[config.mk]
export PLATFORM = ihp-sg13g2
export DESIGN_NAME = hamming_secded_counter
export DESIGN_NICKNAME = d
export VERILOG_FILES = /design/src/rtl/hamming_pkg.sv /design/src/rtl/hamming_secded_dec.sv /design/src/rtl/hamming_secded_counter.sv
export SDC_FILE = /design/constraint.sdc
export NUM_CORES = 1
export LEC_CHECK = 0
export ABC_AREA = 1
export BUFFER_PORTS_ARGS = -buffer_cell sg13g2_buf_2
export CAP_MARGIN = 10
export CORE_MARGIN = 24
export CORE_UTILIZATION = 30
export DETAILED_ROUTE_END_ITERATION = 10
export PLACE_DENSITY = 0.51
export SYNTH_ARGS = -nofsm -noshare
export SYNTH_HDL_FRONTEND = slang
export SYNTH_SLANG_ARGS = --single-unit
[constraint.sdc]
create_clock -name clk -period 4 [get_ports clk]
set_input_delay 0.4 -clock clk [delete_from_list [all_inputs] [get_ports clk]]
set_output_delay 0.4 -clock clk [all_outputs]
set_load 0.01 [all_outputs]
[src/rtl/hamming_pkg.sv]
// Shared SEC-DED helpers: parity-bit count, codeword encode/extract, decode result type.
// Codeword: bit 0 = overall even parity, bits 1.. = Hamming positions (parity at powers of two).
package hamming_pkg;

  localparam int MAX_DATA_W = 57;
  localparam int MAX_CW_W   = 64;

  typedef struct packed {
    logic [MAX_DATA_W-1:0] data;
    logic                  sec;
    logic                  ded;
  } dec_t;

  // Smallest P with 2^P >= data_w + P + 1; the descending scan leaves the smallest match.
  function automatic int calc_p(input int data_w);
    int p;
    p = 0;
    for (int i = 7; i >= 1; i--) begin
      if ((1 << i) >= data_w + i + 1) p = i;
    end
    return p;
  endfunction

  function automatic logic is_pow2(input int i);
    return (i != 0) && ((i & (i - 1)) == 0);
  endfunction

  function automatic logic [MAX_CW_W-1:0] encode(input logic [MAX_DATA_W-1:0] data,
                                                 input int cw_w);
    logic [MAX_CW_W-1:0] cw;
    logic [5:0]          syn;
    logic [5:0]          j;
    logic [5:0]          pos;
    cw  = '0;
    syn = '0;
    j   = '0;
    for (int k = 1; k < MAX_CW_W; k++) begin
      if (k < cw_w && !is_pow2(k)) begin
        cw[k[5:0]] = data[j];
        j = j + 6'd1;
      end
    end
    for (int k = 1; k < MAX_CW_W; k++) begin
      if (cw[k[5:0]]) syn = syn ^ k[5:0];
    end
    // Writing the data-only syndrome into the parity slots cancels it to zero.
    for (int b = 0; b < 6; b++) begin
      pos = 6'd1 << b;
      if ((1 << b) < cw_w) cw[pos] = syn[b[2:0]];
    end
    cw[0] = ^cw;
    return cw;
  endfunction

  function automatic logic [MAX_DATA_W-1:0] extract(input logic [MAX_CW_W-1:0] cw,
                                                    input int cw_w);
    logic [MAX_DATA_W-1:0] data;
    logic [5:0]            j;
    data = '0;
    j    = '0;
    for (int k = 1; k < MAX_CW_W; k++) begin
      if (k < cw_w && !is_pow2(k)) begin
        data[j] = cw[k[5:0]];
        j = j + 6'd1;
      end
    end
    return data;
  endfunction

endpackage

[src/rtl/hamming_secded_dec.sv]
// Combinational SEC-DED decoder/corrector; zero latency, no flow control.
// Under DED the data field is the raw, uncorrected extraction.
module hamming_secded_dec
  import hamming_pkg::*;
#(
  parameter  int DATA_W = 11,
  localparam int P      = calc_p(DATA_W),
  localparam int CW_W   = DATA_W + P + 1
) (
  input  logic [CW_W-1:0] cw,
  output dec_t            res
);

  logic [MAX_CW_W-1:0] cw_x;
  logic [MAX_CW_W-1:0] fixed;
  logic [5:0]          syn;
  logic                par;

  always_comb begin
    cw_x  = MAX_CW_W'(cw);
    fixed = cw_x;
    syn   = '0;
    par   = ^cw;
    res   = '0;
    for (int k = 1; k < MAX_CW_W; k++) begin
      if (cw_x[k[5:0]]) syn = syn ^ k[5:0];
    end
    // Odd parity with an in-range syndrome is one flipped bit; syn=0 is the parity bit itself.
    if (par) begin
      if (int'(syn) < CW_W) begin
        res.sec    = 1'b1;
        fixed[syn] = ~fixed[syn];
      end else begin
        res.ded = 1'b1;
      end
    end else if (syn != '0) begin
      res.ded = 1'b1;
    end
    res.data = extract(res.ded ? cw_x : fixed, CW_W);
  end

endmodule

[src/rtl/hamming_secded_counter.sv]
// SEC-DED protected up/down counter, scrubbed every cycle; load/count/inject land after one edge.
// No backpressure: every input is sampled each cycle, error flags are combinational from the register.
module hamming_secded_counter
  import hamming_pkg::*;
#(
  parameter  int DATA_W   = 11,
  parameter  int ERRCNT_W = 8,
  localparam int P        = calc_p(DATA_W),
  localparam int CW_W     = DATA_W + P + 1
) (
  input  logic                clk,
  input  logic                rst,
  input  logic                enable,
  input  logic                up,
  input  logic                load,
  input  logic [DATA_W-1:0]   load_val,
  input  logic                inj_en,
  input  logic [CW_W-1:0]     inj_mask,
  input  logic                clr_err,
  output logic [CW_W-1:0]     counter,
  output logic [DATA_W-1:0]   count,
  output logic                sec_err,
  output logic                ded_err,
  output logic                ded_sticky,
  output logic [ERRCNT_W-1:0] err_cnt
);

  logic [CW_W-1:0]   cw_q;
  logic [CW_W-1:0]   cw_d;
  logic [DATA_W-1:0] cur;
  logic [DATA_W-1:0] nxt;
  dec_t              dec;

  hamming_secded_dec #(.DATA_W(DATA_W)) u_dec (
    .cw  (cw_q),
    .res (dec)
  );

  assign cur = dec.data[DATA_W-1:0];

  generate
    if (DATA_W < MAX_DATA_W) begin : g_hi
      logic unused_dec_hi;
      assign unused_dec_hi = ^dec.data[MAX_DATA_W-1:DATA_W];
    end
  endgenerate

  always_comb begin
    nxt = cur;
    if (load) begin
      nxt = load_val;
    end else if (enable) begin
      nxt = up ? cur + 1'b1 : cur - 1'b1;
    end
    // An uncorrectable word is frozen for diagnosis until software reloads it.
    if (dec.ded && !load) begin
      cw_d = cw_q;
    end else begin
      cw_d = CW_W'(encode(MAX_DATA_W'(nxt), CW_W));
    end
    if (inj_en) cw_d = cw_d ^ inj_mask;
  end

  always_ff @(posedge clk or negedge rst) begin
    if (!rst) begin
      cw_q       <= '0;
      ded_sticky <= 1'b0;
      err_cnt    <= '0;
    end else begin
      cw_q <= cw_d;
      if (dec.ded) begin
        ded_sticky <= 1'b1;
      end else if (clr_err) begin
        ded_sticky <= 1'b0;
      end
      if (clr_err) begin
        err_cnt <= ERRCNT_W'(dec.sec);
      end else if (dec.sec && err_cnt != '1) begin
        err_cnt <= err_cnt + 1'b1;
      end
    end
  end

  assign counter = cw_q;
  assign count   = cur;
  assign sec_err = dec.sec;
  assign ded_err = dec.ded;

endmodule
[ihp-sg13g2_excerpts/config.mk]
# From ihp-sg13g2/config.mk (excerpt)
# A value set with ?= is a default, which the design's own settings replace.
export DONT_USE_CELLS += \
sg13g2_lgcp_1 \
sg13g2_sighold \
sg13g2_slgcp_1 \
sg13g2_dfrbp_2
export MIN_ROUTING_LAYER    ?= Metal2
export MAX_ROUTING_LAYER    ?= Metal5
[ihp-sg13g2_excerpts/tech.lef]
# From ihp-sg13g2/lef/sg13g2_tech.lef (excerpt)
LAYER Metal2
  TYPE ROUTING ;
  DIRECTION VERTICAL ;
  PITCH 0.48 ;
  WIDTH 0.20 ;
END Metal2
LAYER Metal3
  TYPE ROUTING ;
  DIRECTION HORIZONTAL ;
  PITCH 0.42 ;
  WIDTH 0.20 ;
END Metal3
LAYER Metal4
  TYPE ROUTING ;
  DIRECTION VERTICAL ;
  PITCH 0.48 ;
  WIDTH 0.20 ;
END Metal4
LAYER Metal5
  TYPE ROUTING ;
  DIRECTION HORIZONTAL ;
  PITCH 0.42 ;
  WIDTH 0.20 ;
END Metal5
# From ihp-sg13g2/lef/sg13g2_stdcell.lef (excerpt)
SITE CoreSite
  CLASS CORE ;
  SIZE 0.48 BY 3.78 ;
END CoreSite
[ihp-sg13g2_excerpts/setRC.tcl]
# From ihp-sg13g2/setRC.tcl (excerpt)
# Resistance in kohm and capacitance in pF, per um of wire. Final timing uses extracted values instead.
set_layer_rc -layer Metal2 -resistance 2.53519E-03 -capacitance 1.69121E-04
set_layer_rc -layer Metal3 -resistance 1.54329E-03 -capacitance 1.82832E-04
set_layer_rc -layer Metal4 -resistance 6.31424E-04 -capacitance 1.66454E-04
set_layer_rc -layer Metal5 -resistance 6.84051E-04 -capacitance 8.57431E-05
set_wire_rc -signal -resistance 2.07259E-03 -capacitance 1.73072E-04
set_wire_rc -clock -resistance 2.48603E-03 -capacitance 1.44812E-04
[ihp-sg13g2_excerpts/cells.lib]
/* Parts of the Liberty data used for synthesis and timing (excerpt, values as in the source).
   Cells: for some kinds of gate, the type with the most instances after synthesis of run 1. Some
   cells of the worst setup path after synthesis of run 1 are included. Some of that path's arcs
   have their delay table, with only the index points near the path's slews and loads. Where several
   tables fit an arc's edges, the slowest sets its delay; tables that set no delay on this path are
   left out. Other cells, attributes and tables are omitted. */
/* ihp-sg13g2/lib/sg13g2_stdcell_typ_1p20V_25C.lib */
library (sg13g2_stdcell_typ_1p20V_25C) {
  delay_model : table_lookup;
  capacitive_load_unit (1,pf);
  leakage_power_unit : "1pW";
  time_unit : "1ns";
  voltage_unit : "1V";
  input_threshold_pct_fall : 50;
  input_threshold_pct_rise : 50;
  nom_temperature : 25;
  nom_voltage : 1.2;
  output_threshold_pct_fall : 50;
  output_threshold_pct_rise : 50;
  slew_lower_threshold_pct_fall : 20;
  slew_lower_threshold_pct_rise : 20;
  slew_upper_threshold_pct_fall : 80;
  slew_upper_threshold_pct_rise : 80;
  operating_conditions (sg13g2_stdcell_typ_1p20V_25C) {
    process : 1;
    temperature : 25;
    voltage : 1.2;
  }
  lu_table_template (TIMING_DELAY_7x7ds1) {
    variable_1 : input_net_transition;
    variable_2 : total_output_net_capacitance;
  }
  cell (sg13g2_a21oi_1) {
    area : 9.072;
    cell_leakage_power : 114.477;
    pin (Y) {
      direction : "output";
      function : "!((A1*A2)+B1)";
    }
    pin (A1) {
      direction : "input";
      capacitance : 0.00301392;
      rise_capacitance : 0.00298592;
      fall_capacitance : 0.00304192;
    }
    pin (A2) {
      direction : "input";
      capacitance : 0.00304949;
      rise_capacitance : 0.00309582;
      fall_capacitance : 0.00300316;
    }
    pin (B1) {
      direction : "input";
      capacitance : 0.00287829;
      rise_capacitance : 0.0029488;
      fall_capacitance : 0.00280779;
    }
  }
  cell (sg13g2_buf_8) {
    area : 23.5872;
    pin (X) {
      direction : "output";
      function : "A";
      timing () {
        related_pin : "A";
        timing_sense : positive_unate;
        timing_type : combinational;
        cell_rise (TIMING_DELAY_7x7ds1) {
          index_1 ("0.0186, 0.0966, 0.174");
          index_2 ("0.001, 0.1872");
          values ( \
            "0.0558704, 0.128711", \
            "0.0936785, 0.167695", \
            "0.118276, 0.194256" \
          );
        }
      }
    }
    pin (A) {
      direction : "input";
      capacitance : 0.00856578;
      rise_capacitance : 0.00870885;
      fall_capacitance : 0.00842272;
    }
  }
  cell (sg13g2_dfrbpq_1) {
    area : 48.9888;
    pin (Q) {
      direction : "output";
      function : "IQ";
      timing () {
        related_pin : "CLK";
        timing_sense : non_unate;
        timing_type : rising_edge;
        cell_rise (TIMING_DELAY_7x7ds1) {
          index_1 ("0.0186, 0.0966");
          index_2 ("0.001, 0.0234");
          values ( \
            "0.156312, 0.221556", \
            "0.193883, 0.259702" \
          );
        }
      }
    }
    pin (CLK) {
      direction : "input";
      capacitance : 0.00276968;
      rise_capacitance : 0.00296935;
      fall_capacitance : 0.00253673;
    }
    pin (D) {
      direction : "input";
      capacitance : 0.00141962;
      rise_capacitance : 0.00140953;
      fall_capacitance : 0.00142972;
    }
    pin (RESET_B) {
      direction : "input";
      capacitance : 0.00508666;
      rise_capacitance : 0.00509659;
      fall_capacitance : 0.00507838;
    }
    ff (IQ,IQN) {
      clear : "RESET_B'";
      clocked_on : "CLK";
      next_state : "D";
    }
  }
  cell (sg13g2_inv_1) {
    area : 5.4432;
    cell_leakage_power : 63.0032;
    pin (Y) {
      direction : "output";
      function : "!(A)";
    }
    pin (A) {
      direction : "input";
      capacitance : 0.00286745;
      rise_capacitance : 0.0029192;
      fall_capacitance : 0.00281571;
    }
  }
  cell (sg13g2_nand2_1) {
    area : 7.2576;
    cell_leakage_power : 81.2456;
    pin (Y) {
      direction : "output";
      function : "!(A*B)";
    }
    pin (A) {
      direction : "input";
      capacitance : 0.00288593;
      rise_capacitance : 0.00292764;
      fall_capacitance : 0.00284422;
    }
    pin (B) {
      direction : "input";
      capacitance : 0.00297812;
      rise_capacitance : 0.00309603;
      fall_capacitance : 0.0028602;
    }
  }
  cell (sg13g2_nand2_2) {
    area : 10.8864;
    pin (Y) {
      direction : "output";
      function : "!(A*B)";
      timing () {
        related_pin : "A";
        timing_sense : negative_unate;
        timing_type : combinational;
        cell_rise (TIMING_DELAY_7x7ds1) {
          index_1 ("0.0186, 0.0966, 0.174");
          index_2 ("0.001, 0.0468");
          values ( \
            "0.0204448, 0.0866931", \
            "0.0389719, 0.129352", \
            "0.0479238, 0.162963" \
          );
        }
      }
    }
    pin (A) {
      direction : "input";
      capacitance : 0.00559162;
      rise_capacitance : 0.00568422;
      fall_capacitance : 0.00549903;
    }
    pin (B) {
      direction : "input";
      capacitance : 0.00571313;
      rise_capacitance : 0.00595231;
      fall_capacitance : 0.00547395;
    }
  }
  cell (sg13g2_nor2_1) {
    area : 7.2576;
    cell_leakage_power : 82.9235;
    pin (Y) {
      direction : "output";
      function : "!(A+B)";
    }
    pin (A) {
      direction : "input";
      capacitance : 0.00304068;
      rise_capacitance : 0.00301218;
      fall_capacitance : 0.00306918;
    }
    pin (B) {
      direction : "input";
      capacitance : 0.00291906;
      rise_capacitance : 0.00299277;
      fall_capacitance : 0.00284534;
    }
  }
  cell (sg13g2_nor2_2) {
    area : 10.8864;
    pin (Y) {
      direction : "output";
      function : "!(A+B)";
      timing () {
        related_pin : "B";
        timing_sense : negative_unate;
        timing_type : combinational;
        cell_rise (TIMING_DELAY_7x7ds1) {
          index_1 ("0.0186, 0.0966");
          index_2 ("0.001, 0.0234, 0.039");
          values ( \
            "0.0310609, 0.0993172, 0.144975", \
            "0.0515849, 0.133242, 0.179925" \
          );
        }
      }
    }
    pin (A) {
      direction : "input";
      capacitance : 0.00580332;
      rise_capacitance : 0.0057576;
      fall_capacitance : 0.00584904;
    }
    pin (B) {
      direction : "input";
      capacitance : 0.00560432;
      rise_capacitance : 0.00575112;
      fall_capacitance : 0.00545751;
    }
  }
  cell (sg13g2_o21ai_1) {
    area : 9.072;
    pin (Y) {
      direction : "output";
      function : "!((A1+A2)*B1)";
      timing () {
        related_pin : "A2";
        timing_sense : negative_unate;
        timing_type : combinational;
        cell_rise (TIMING_DELAY_7x7ds1) {
          index_1 ("0.0186, 0.0966, 0.174");
          index_2 ("0.001, 0.0234");
          values ( \
            "0.0584838, 0.216364", \
            "0.0878974, 0.251992", \
            "0.108542, 0.286795" \
          );
        }
      }
    }
    pin (A1) {
      direction : "input";
      capacitance : 0.00337155;
      rise_capacitance : 0.00346418;
      fall_capacitance : 0.00327892;
    }
    pin (A2) {
      direction : "input";
      capacitance : 0.0033406;
      rise_capacitance : 0.00352754;
      fall_capacitance : 0.00315366;
    }
    pin (B1) {
      direction : "input";
      capacitance : 0.00320963;
      rise_capacitance : 0.00329962;
      fall_capacitance : 0.00311964;
    }
  }
  cell (sg13g2_xnor2_1) {
    area : 14.5152;
    cell_leakage_power : 194.767;
    pin (Y) {
      direction : "output";
      function : "!(A^B)";
      timing () {
        related_pin : "B";
        timing_sense : positive_unate;
        timing_type : combinational;
        when : "A";
        cell_rise (TIMING_DELAY_7x7ds1) {
          index_1 ("0.0186, 0.0966");
          index_2 ("0.001, 0.0234");
          values ( \
            "0.0680719, 0.134896", \
            "0.100331, 0.168662" \
          );
        }
      }
      timing () {
        related_pin : "B";
        timing_sense : non_unate;
        timing_type : combinational;
        cell_rise (TIMING_DELAY_7x7ds1) {
          index_1 ("0.0186, 0.0966");
          index_2 ("0.001, 0.0234");
          values ( \
            "0.04714, 0.18021", \
            "0.0754391, 0.216223" \
          );
        }
      }
    }
    pin (A) {
      direction : "input";
      capacitance : 0.00562179;
      rise_capacitance : 0.00565498;
      fall_capacitance : 0.0055886;
    }
    pin (B) {
      direction : "input";
      capacitance : 0.00508831;
      rise_capacitance : 0.00510961;
      fall_capacitance : 0.00506701;
    }
  }
}
# Use of the excerpt's cells after synthesis of run 1

Instances and area:

| library cell     | count | area of all instances (µm²) |
|---|---|---|
| nand2_1          | 118   | 856.4 |
| nor2_1           | 56    | 406.4 |
| xnor2_1          | 47    | 682.2 |
| inv_1            | 43    | 234.1 |
| nand2_2          | 27    | 293.9 |
| a21oi_1          | 26    | 235.9 |
| dfrbpq_1         | 25    | 1224.7 |
| o21ai_1          | 15    | 136.1 |
| nor2_2           | 9     | 98.0 |
| buf_8            | 3     | 70.8 |
| other types (13) | 130   | 1286.4 |
| all cells        | 499   | 5524.8 |

# Cell delays on the worst setup path before layout of run 1

OpenSTA, ideal clock, no wires.

Kind: register to register
Clock arrival at the launching flip-flop: 0.0000 ns

Arcs:

| library cell    | timing arc | edge in and out | input transition (ns) | load capacitance (pF) | arc delay (ns) |
|---|---|---|---|---|---|
| dfrbpq_1        | CLK->Q     | rise->rise      | 0.0000                | 0.0187                | 0.1988 |
| buf_8           | A->X       | rise->rise      | 0.0851                | 0.0251                | 0.0977 |
| xnor2_1         | B->Y       | rise->rise      | 0.0290                | 0.0144                | 0.1312 |
| xnor2_1         | A->Y       | rise->fall      | 0.1539                | 0.0028                | 0.1004 |
| nand2_1         | A->Y       | fall->rise      | 0.0505                | 0.0058                | 0.0471 |
| nand3_1         | A->Y       | rise->fall      | 0.0425                | 0.0142                | 0.1338 |
| nand2_2         | B->Y       | fall->rise      | 0.1416                | 0.0145                | 0.0847 |
| buf_8           | A->X       | rise->rise      | 0.0641                | 0.0320                | 0.0902 |
| nor2_2          | B->Y       | rise->fall      | 0.0313                | 0.0113                | 0.0371 |
| nand2_1         | A->Y       | fall->rise      | 0.0356                | 0.0057                | 0.0417 |
| nand2_2         | A->Y       | rise->fall      | 0.0476                | 0.0055                | 0.0461 |
| nor2_2          | B->Y       | fall->rise      | 0.0342                | 0.0058                | 0.0502 |
| [13 not listed] | n/a        | n/a             | n/a                   | n/a                   | n/a |
| nand2_1         | A->Y       | rise->fall      | 0.0468                | 0.0055                | 0.0586 |
| nand2_2         | A->Y       | fall->rise      | 0.0511                | 0.0057                | 0.0360 |
| nand2_2         | A->Y       | rise->fall      | 0.0387                | 0.0055                | 0.0436 |
| nand2_2         | A->Y       | fall->rise      | 0.0353                | 0.0086                | 0.0362 |
| nand2_2         | A->Y       | rise->fall      | 0.0385                | 0.0162                | 0.0684 |
| nand2_2         | A->Y       | fall->rise      | 0.0628                | 0.0088                | 0.0446 |
| nand2_2         | A->Y       | rise->fall      | 0.0363                | 0.0137                | 0.0616 |
| xnor2_1         | B->Y       | fall->fall      | 0.0562                | 0.0060                | 0.1081 |
| o21ai_1         | A2->Y      | fall->rise      | 0.0608                | 0.0029                | 0.0883 |
| nand2_1         | A->Y       | rise->fall      | 0.0717                | 0.0028                | 0.0545 |
| nand2_1         | A->Y       | fall->rise      | 0.0389                | 0.0051                | 0.0410 |
| xnor2_1         | B->Y       | rise->rise      | 0.0449                | 0.0014                | 0.0802 |

Arrival: 2.7500 ns
Required time: 3.8756 ns
Path slack: 1.1256 ns

==> metrics.txt, run 1 <==
Max H-tree Level 2; post-route ant nets 0; Crit. End Element flip-flop; synthesized area per cell roughly 11 um^2; IO Port Bufs between 70 and 80; largest net degree at the start of global routing 9; number of vias in the routed layout ~3200; RSZ-0062 raised after global routing no; dominant cell type by area after synthesis dfrbpq_1; slowest stage delay, CP around 0.32 ns; Die ar. about 34000 um^2; worst hold endpoint err_cnt[1]; Final Skew between 0.004 and 0.005 ns; hold_sp err_cnt[1]; wl on Metal2 7596 um; diode count 0; RR Endpoint counter[2]; Initial Util 30.85%; Post-Syn Nets ~530; DRC violations left 0; Die Ht between 150 and 200 um; I/O pin count 72; # setup viols final 0; routed wl Metal3 6163 um; critical path arrival roughly 3.7 ns; R2R Setup Slk between 0.4 and 0.5 ns; max-fanout violation count 0; Hold Path Class flip-flop to flip-flop; shortest period the worst path allows between 3 and 4 ns; CTS Hold Bufs 0; sequential share of the synthesized area roughly 22%; Max Cap Violations 0; Most common cell on crit path nand2_2; remaining global-route overflow 0; max layer used Metal4; worst skew pair latency roughly 0.20 ns; Hold Path Depth 2; clock slew at the register clock pins of the worst setup and hold paths ~0.050 ns; CTS Buf Count 5; CTS Root Cell buf_4; first-pass GRT wire length 21580 um; Final TNS setup 0 ns; final wirelength 14120 um; Slowest cell on crit path dfrbpq_1; Synth area leaders dfrbpq_1, nand2_1, xnor2_1, nand3_1, nor2_1; final hold viol count 0; drt first-iter violations between 150 and 200; worst hold slack 0.3018 ns; Metal4 Routed Length 360 um; GP Congestion between 0.5 and 0.6; area grow syn2layout 11.79%; Final Max Tran Viols 0; synth warn 1; crit path kind flip-flop to flip-flop; Final Cycle Share between 80 and 90%; worst relative slew slack between 80% and 90%; Critical Path Start Type flip-flop; Initial DRT Pass Iterations 4; WP buf/inv 3; #FFs+latches synth 25; post-synth cell types 23; Finished Core Util around a third; Avg WL per Cell between 20 and 25 um; Max Buffers Root-to-Sink 2; worst r2r src counter[3]; clock sinks 25; Mapped Area ~5500 um^2; Layout Nets slightly above 600; row count 35; fraction of layout cells with a size suffix above 1 between 20% and 30%; Max FO, Critical Path 8; n_taps 0; Vias per Instance between 5 and 6; die width about 180 um; initial antenna violation count 0; core area around 18000 um^2; status finished, final reports clean; GRT Overall Usage ~5.6%; CP top delay family simple AND/OR/NAND/NOR gates; number of global-route vias before repair between 3000 and 4000; Final WS setup about 0.43 ns; fmax 280.4 MHz; R2R depth 37; Worst Tran Pin Value between 0.3 and 0.4 ns; pre-CTS setup slack ~0.40 ns; Synth Instances ~500; TritonCTS clock tree built; WP data required around 4.1 ns; share of the synthesized area in the top cell type between 20 and 25%; Post-DP HPWL ~12000 um
tightest hold or removal path: stages, from the launching register on:
cell and delay (ns):
dfrbpq_1 0.19, a21oi_1 0.05, nor3_1 0.03
flip-flops by register name (all words and copies together) (netlist names):
signal / count
counter: 16
ded_sticky: 1
err_cnt: 8
how the worst max path moves through the flow:
stage          slack (ns)         end  cells after the start        start
3_3_place_gp         0.49  counter[2]                     35  counter[13]
4_1_cts              0.38  counter[2]                     35  counter[13]
2_1_floorplan        1.13  counter[0]                     36  counter[13]
6_report             0.43  counter[2]                     37   counter[3]
3_5_place_dp         0.40  counter[2]                     35  counter[13]
5_1_grt              0.04  counter[2]                     37   counter[9]
Yosys cell counts:
| master | n |
|---|---|
| and2_1 | 1 |
| a21oi_1 | 26 |
| nand2_1 | 118 |
| nand2b_1 | 13 |
| nor2_1 | 56 |
| inv_1 | 43 |
| xor2_1 | 12 |
| nand2_2 | 27 |
| nor3_1 | 6 |
| buf_1 | 7 |
| a21o_1 | 3 |
| nor2_2 | 9 |
| nor2b_1 | 8 |
| nand3_1 | 54 |
| buf_4 | 5 |
| buf_8 | 3 |
| a21oi_2 | 5 |
| dfrbpq_1 | 25 |
| nand4_1 | 3 |
| xnor2_1 | 47 |
| inv_2 | 9 |
| buf_2 | 4 |
| o21ai_1 | 15 |
per-stage QoR:
step,area (um^2),cells
2_1_floorplan,5525,499
3_3_place_gp,6062,568
3_5_place_dp,6062,568
4_1_cts,6151,576
5_1_grt,6176,579
6_report,6176,579
cells in the final DEF (no fill, tap or decap), drive strengths merged:
cell,synthesis,final
nand3,54,54
nand2,145,145
xor2,12,12
nor3,6,6
inv,52,55
xnor2,47,47
a21o,3,3
nor2b,8,8
dfrbpq,25,25
and2,1,1
nand2b,13,13
o21ai,15,15
a21oi,31,31
nand4,3,3
buf,19,96
nor2,65,65
timing repair:
item | CTS | global route
endpoints found under the setup margin | 0 | 3
setup buffers | 0 | 3
gates resized for setup | 0 | 2
endpoints found under the hold margin | 0 | 0
kinds of logic (layout without fill, tap and decap cells):
kind of cell              after synthesis  in the layout  synth area share, %
and+or+nand+nor                       295            295                44.01
buffers and inverters                  71            151                9.589
xor gates and xnor gates               59             59                15.50
AOI/OAI and AO/OA                      49             49                8.736
DFF                                    25             25                22.17
area by class of cell:
| type | instances | area, um^2 |
|---|---|---|
| clock buffers | 5 | 72.58 |
| clock inverters | 3 | 16.33 |
| inverters | 52 | 299.4 |
| flip-flops and latches | 25 | 1228 |
| fillers | 1258 | 11730 |
| multi-input cells | 403 | 3770 |
| repair buffers | 91 | 789.3 |
routing by layer:
layer | up-vias | track usage, %
Metal1 | 1737 | -
Metal2 | 1399 | 13.89
Metal3 | 55 | 9.098
Metal4 | 0 | 0
Metal5 | - | 0
Power of run 1 is left out: the tool's default activity adds up to more than one toggle a clock period on the data nets, which glitch-free logic cannot reach.
==> inputs of run 2 (changes only) <==
CORE_MARGIN = default   (was 24)
REMOVE_ABC_BUFFERS = 1   (was default)
==> run 2 against run 1 <==
  * Clock skew hardly changed
  * Highest routed layer unchanged
  * Critical path type unchanged
  * Register-to-register slack worse by 0.07 ns
  * Global-route usage is 0.51 points higher
  * Largest cell class unchanged
  * Critical endpoint unchanged
==> metrics.txt, run 2 (synthesis results as in run 1) <==
crit path kind flip-flop to flip-flop (unchanged); final wirelength 13220 um (was 14120 um); IO Port Bufs 71 (unchanged); number of global-route vias before repair 3186 (was 3272); largest net degree at the start of global routing 9 (unchanged); initial antenna violation count 0 (unchanged); placed insts 569 (was 568); Layout Nets 610 (was 612); worst relative slew slack 88.98% (was 85.31%); fraction of layout cells with a size suffix above 1 22.01% (was 22.11%); die width 170.7 um (was 183.7 um); core area 17910 um^2 (unchanged); Max H-tree Level 2 (unchanged); CTS Root Cell buf_4 (unchanged); DRC violations left 0 (unchanged); clock slew at the register clock pins of the worst setup and hold paths 0.05 ns (about the same); max FFs per register 16 (unchanged); wl on Metal2 7179 um (was 7596 um); TritonCTS clock tree built (unchanged); Crit. End Element flip-flop (unchanged); number of vias in the routed layout 3101 (was 3191); Die ar. 29140 um^2 (was 33750 um^2); I/O pin count 72 (unchanged); CTS Buf Count 5 (unchanged); postcts setup bufs 0 (unchanged); # setup viols final 0 (unchanged); Vias per Instance 5.374 (was 5.511); Metal4 Routed Length 101 um (was 360 um); area grow syn2layout 11.49% (was 11.79%); Max FO, Critical Path 8 (unchanged); leading cell type in the layout, fill and taps excluded nand2_1 (unchanged); CP top delay family simple AND/OR/NAND/NOR gates (unchanged); Max Cap Violations 0 (unchanged); Final Skew 0.004443 ns (was 0.004397 ns); Finished Core Util 34.40% (was 34.49%); first-pass GRT wire length 20350 um (was 21580 um); drt first-iter violations 114 (was 186); Slowest cell on crit path dfrbpq_1 (unchanged); Max Buffers Root-to-Sink 2 (unchanged); Initial Util 30.85% (unchanged); remaining global-route overflow 0 (unchanged); Area after DPL 6069 um^2 (was 6062 um^2); Worst Tran Pin Value 0.2764 ns (was 0.3684 ns); finished layout cell area 6160 um^2 (was 6176 um^2); slowest stage delay, CP 0.30 ns (was 0.32 ns); Critical Path Start Type flip-flop (unchanged); post-route ant nets 0 (unchanged); final hold viol count 0 (unchanged); RSZ-0062 raised after global routing no (unchanged); GP Congestion 0.5015 (was 0.5022); GRT Overall Usage 6.123% (was 5.617%); post_cts resized 0 (unchanged); Die Ht 170.7 um (was 183.7 um); Avg WL per Cell 22.91 um (was 24.39 um); clock sinks 25 (unchanged); WP data required 4.08 ns (about the same); WP buf/inv 3 (unchanged); Post-DP HPWL 11310 um (was 12120 um); CTS Hold Bufs 0 (unchanged); n_taps 0 (unchanged); most frequent cells in the layout nand2_1, buf_2, nor2_1, nand3_1, xnor2_1 (unchanged); shortest period the worst path allows 3.638 ns (was 3.566 ns); Finished Layout Cells 577 (was 579); fmax 274.9 MHz (was 280.4 MHz); status finished, final reports clean (unchanged); max-fanout violation count 0 (unchanged); Hold Path Class flip-flop to flip-flop (unchanged); row count 35 (unchanged); Final TNS setup 0 ns (unchanged); worst skew pair latency 0.20 ns (about the same); diode count 0 (unchanged); Final Max Tran Viols 0 (unchanged); Final Cycle Share 90.95% (was 89.15%); Most common cell on crit path nand2_1 (was nand2_2); critical path arrival 3.72 ns (was 3.65 ns); Initial DRT Pass Iterations 4 (unchanged); routed wl Metal3 5939 um (was 6163 um)
[run 2: metrics by stage]
stage          hold slack [ns]  setup slack (ns)
2_1_floorplan           0.2993             1.044
3_3_place_gp            0.2900            0.4473
3_5_place_dp            0.2914            0.3770
4_1_cts                 0.3060            0.3550
5_1_grt                 0.3313         0.0009055
6_report                0.2985            0.3619
[run 2: layout make-up]
class,count,area (um^2)
clock buffers,5,72.58
clock inverters,3,16.33
fillers,1276,11750
inverters,52,299.4
multi-input cells,403,3770
flip-flops and latches,25,1227
repair buffers,89,774.7
[run 2: worst reg2reg max path: cells and delay by family, from the launching register on]
family / cells / stage delay, ns
and+or+nand+nor: 28 / 2.26
xor gates and xnor gates: 3 / 0.44
DFF: 1 / 0.30
buffers and inverters: 3 / 0.39
AOI/OAI and AO/OA: 1 / 0.14
[run 2: path summary, 6_finish.rpt]
path,from,to,slack [ns],cells after the start
setup reg to reg,counter[13],counter[2],0.36,35
max in group asynchronous,rst,counter[9],2.80,4
hold / removal,err_cnt[1],err_cnt[1],0.30,2
hold reg to reg,err_cnt[1],err_cnt[1],0.30,2
min in group asynchronous,rst,err_cnt[3],0.44,1
setup / recovery,counter[13],counter[2],0.36,35
[run 2: per-layer routing]
metal / global-route usage (%) / up-vias / part of all wire [%]
Metal3: 10.05 / 28 / 45
Metal5: 0 / - / 0
Metal4: 0 / 0 / 0.76
Metal2: 14.92 / 1343 / 54
Metal1: - / 1730 / -
Power of run 2 is left out for the same reason.
==> inputs of run 3 (changes only) <==
CORE_UTILIZATION = 48   (was 30)
GPL_ROUTABILITY_DRIVEN = 0   (was default)
PLACE_DENSITY = 0.73   (was 0.51)
clock period = 3.6 ns   (was 4 ns; I/O delays follow)
==> run 3 against run 2 <==
  * Count of clock-buffer cells in the layout unchanged
  * Register-to-register slack worse by 0.08 ns
  * Non-clock buffer count up 13
  * Flip-flop and latch count unchanged
  * Critical path depth down 3
  * First-iteration DRC count up 96%
  * Global-route usage up 2.3 points
  * Core utilization up 21 points
  * Largest cell class unchanged
==> metrics.txt, run 3 (synthesis results as in run 1) <==
status finished, final reports clean (unchanged); TritonCTS clock tree built (unchanged); critical path arrival 3.38 ns (was 3.72 ns); Most common cell on crit path nand2_2 (was nand2_1); Worst Setup SP counter[15] (was counter[13]); Vias per Instance 5.612 (was 5.374); number of global-route vias before repair 3163 (was 3186); CTS Root Cell buf_4 (unchanged); Initial Util 48.99% (was 30.85%); die width 142.3 um (was 170.7 um); clock sinks 25 (unchanged); Max Cap Violations 0 (unchanged); area grow syn2layout 13.40% (was 11.49%); routed wl Metal3 5025 um (was 5939 um); max layer used Metal4 (unchanged); Avg WL per Cell 21.66 um (was 22.91 um); Max Buffers Root-to-Sink 2 (unchanged); Final Skew 0.009876 ns (was 0.004443 ns); CTS Buf Count 5 (unchanged); wl on Metal2 6936 um (was 7179 um); Metal4 Routed Length 818 um (was 101 um); worst relative slew slack 90.14% (was 88.98%); Hold Path Class flip-flop to flip-flop (unchanged); Layout Nets 623 (was 610); row count 28 (was 35); Critical Path Start Type flip-flop (unchanged); fmax 301.7 MHz (was 274.9 MHz); hold_sp err_cnt[1] (unchanged); Max H-tree Level 2 (unchanged); clock slew at the register clock pins of the worst setup and hold paths 0.05 ns (about the same); worst skew pair latency 0.20 ns (about the same); fraction of layout cells with a size suffix above 1 22.54% (was 22.01%); pre-CTS setup slack 0.1593 ns (was 0.3770 ns); Hold Path Depth 2 (unchanged); GRT Overall Usage 8.453% (was 6.123%); RR Endpoint counter[1] (was counter[2]); final hold viol count 0 (unchanged); worst r2r src counter[15] (was counter[13]); remaining global-route overflow 0 (unchanged); number of vias in the routed layout 3311 (was 3101); Crit. End Element flip-flop (unchanged); R2R depth 32 (was 35); CTS Hold Bufs 0 (unchanged); Max FO, Critical Path 6 (was 8); Die ar. 20250 um^2 (was 29140 um^2); Final Cycle Share 92.07% (was 90.95%); finished layout cell area 6265 um^2 (was 6160 um^2); Area after DPL 6069 um^2 (unchanged); most frequent cells in the layout nand2_1, buf_2, nor2_1, nand3_1, xnor2_1 (unchanged); WP buf/inv 4 (was 3); worst hold endpoint err_cnt[1] (unchanged); I/O pin count 72 (unchanged); leading cell type in the layout, fill and taps excluded nand2_1 (unchanged); final wirelength 12780 um (was 13220 um); core area 11280 um^2 (was 17910 um^2); Post-DP HPWL 10610 um (was 11310 um); Slowest cell on crit path dfrbpq_1 (unchanged); Final Max Tran Viols 0 (unchanged); first-pass GRT wire length 19580 um (was 20350 um); Final WS setup 0.2855 ns (was 0.3619 ns); crit path kind flip-flop to flip-flop (unchanged); WP data required 3.66 ns (was 4.08 ns); # setup viols final 0 (unchanged); DRC violations left 0 (unchanged); initial antenna violation count 0 (unchanged); max FFs per register 16 (unchanged); Worst Tran Pin Value 0.2471 ns (was 0.2764 ns); IO Port Bufs 71 (unchanged); n_taps 0 (unchanged); shortest period the worst path allows 3.314 ns (was 3.638 ns); R2R Setup Slk 0.29 ns (was 0.36 ns); max-fanout violation count 0 (unchanged); slowest stage delay, CP 0.25 ns (was 0.30 ns); Initial DRT Pass Iterations 4 (unchanged); largest net degree at the start of global routing 9 (unchanged); post-route ant nets 0 (unchanged); drt first-iter violations 224 (was 114); CP top delay family simple AND/OR/NAND/NOR gates (unchanged); Die Ht 142.3 um (was 170.7 um); diode count 0 (unchanged)
## run 3: tightest hold or removal path: cells and delay by family, from the launching register on
kind / cells / cell delay, ns
and+or+nand+nor: 1 / 0.03
DFF: 1 / 0.19
AOI/OAI and AO/OA: 1 / 0.05
## run 3: layout make-up
cell class | instances | area (um^2)
clock buffer | 5 | 72.58
inverter | 52 | 299.4
sequential | 25 | 1234
fill | 706 | 5013
timing repair buffer | 102 | 872.7
clock inverter | 3 | 16.33
multi-input combinational | 403 | 3770
## run 3: repair_timing
action	4_1_cts	5_1_grt
hold endpoints to repair	0	0
resized for setup	0	6
setup buffers	0	13
setup endpoints to repair	0	7
## run 3: how the worst max path moves through the flow
stage / endpoint / slack [ns] / cells past startpoint
2_1_floorplan: counter[2] / 0.64 / 31
3_3_place_gp: counter[2] / 0.20 / 30
3_5_place_dp: counter[2] / 0.16 / 34
4_1_cts: counter[2] / 0.12 / 34
5_1_grt: counter[0] / -0.01 / 33
6_report: counter[1] / 0.29 / 32
## run 3: through the flow
step	std cells	setup TNS [ns]	utilization, %	hold WS, ns
2_1_floorplan	480	0	-	0.2993
3_3_place_gp	569	0	53.81	0.2855
3_5_place_dp	569	0	53.81	0.2990
4_1_cts	577	0	54.60	0.3141
5_1_grt	590	-0.03916	55.55	0.3173
6_report	590	0	55.55	0.3101
## run 3: metal layers
layer   vias to the layer above  global-route usage [%]
Metal1                     1758                       -
Metal2                     1427                   22.73
Metal3                      126                   12.30
Metal4                        0                       0
Metal5                        -                       0
Power of run 3 is left out for the same reason.
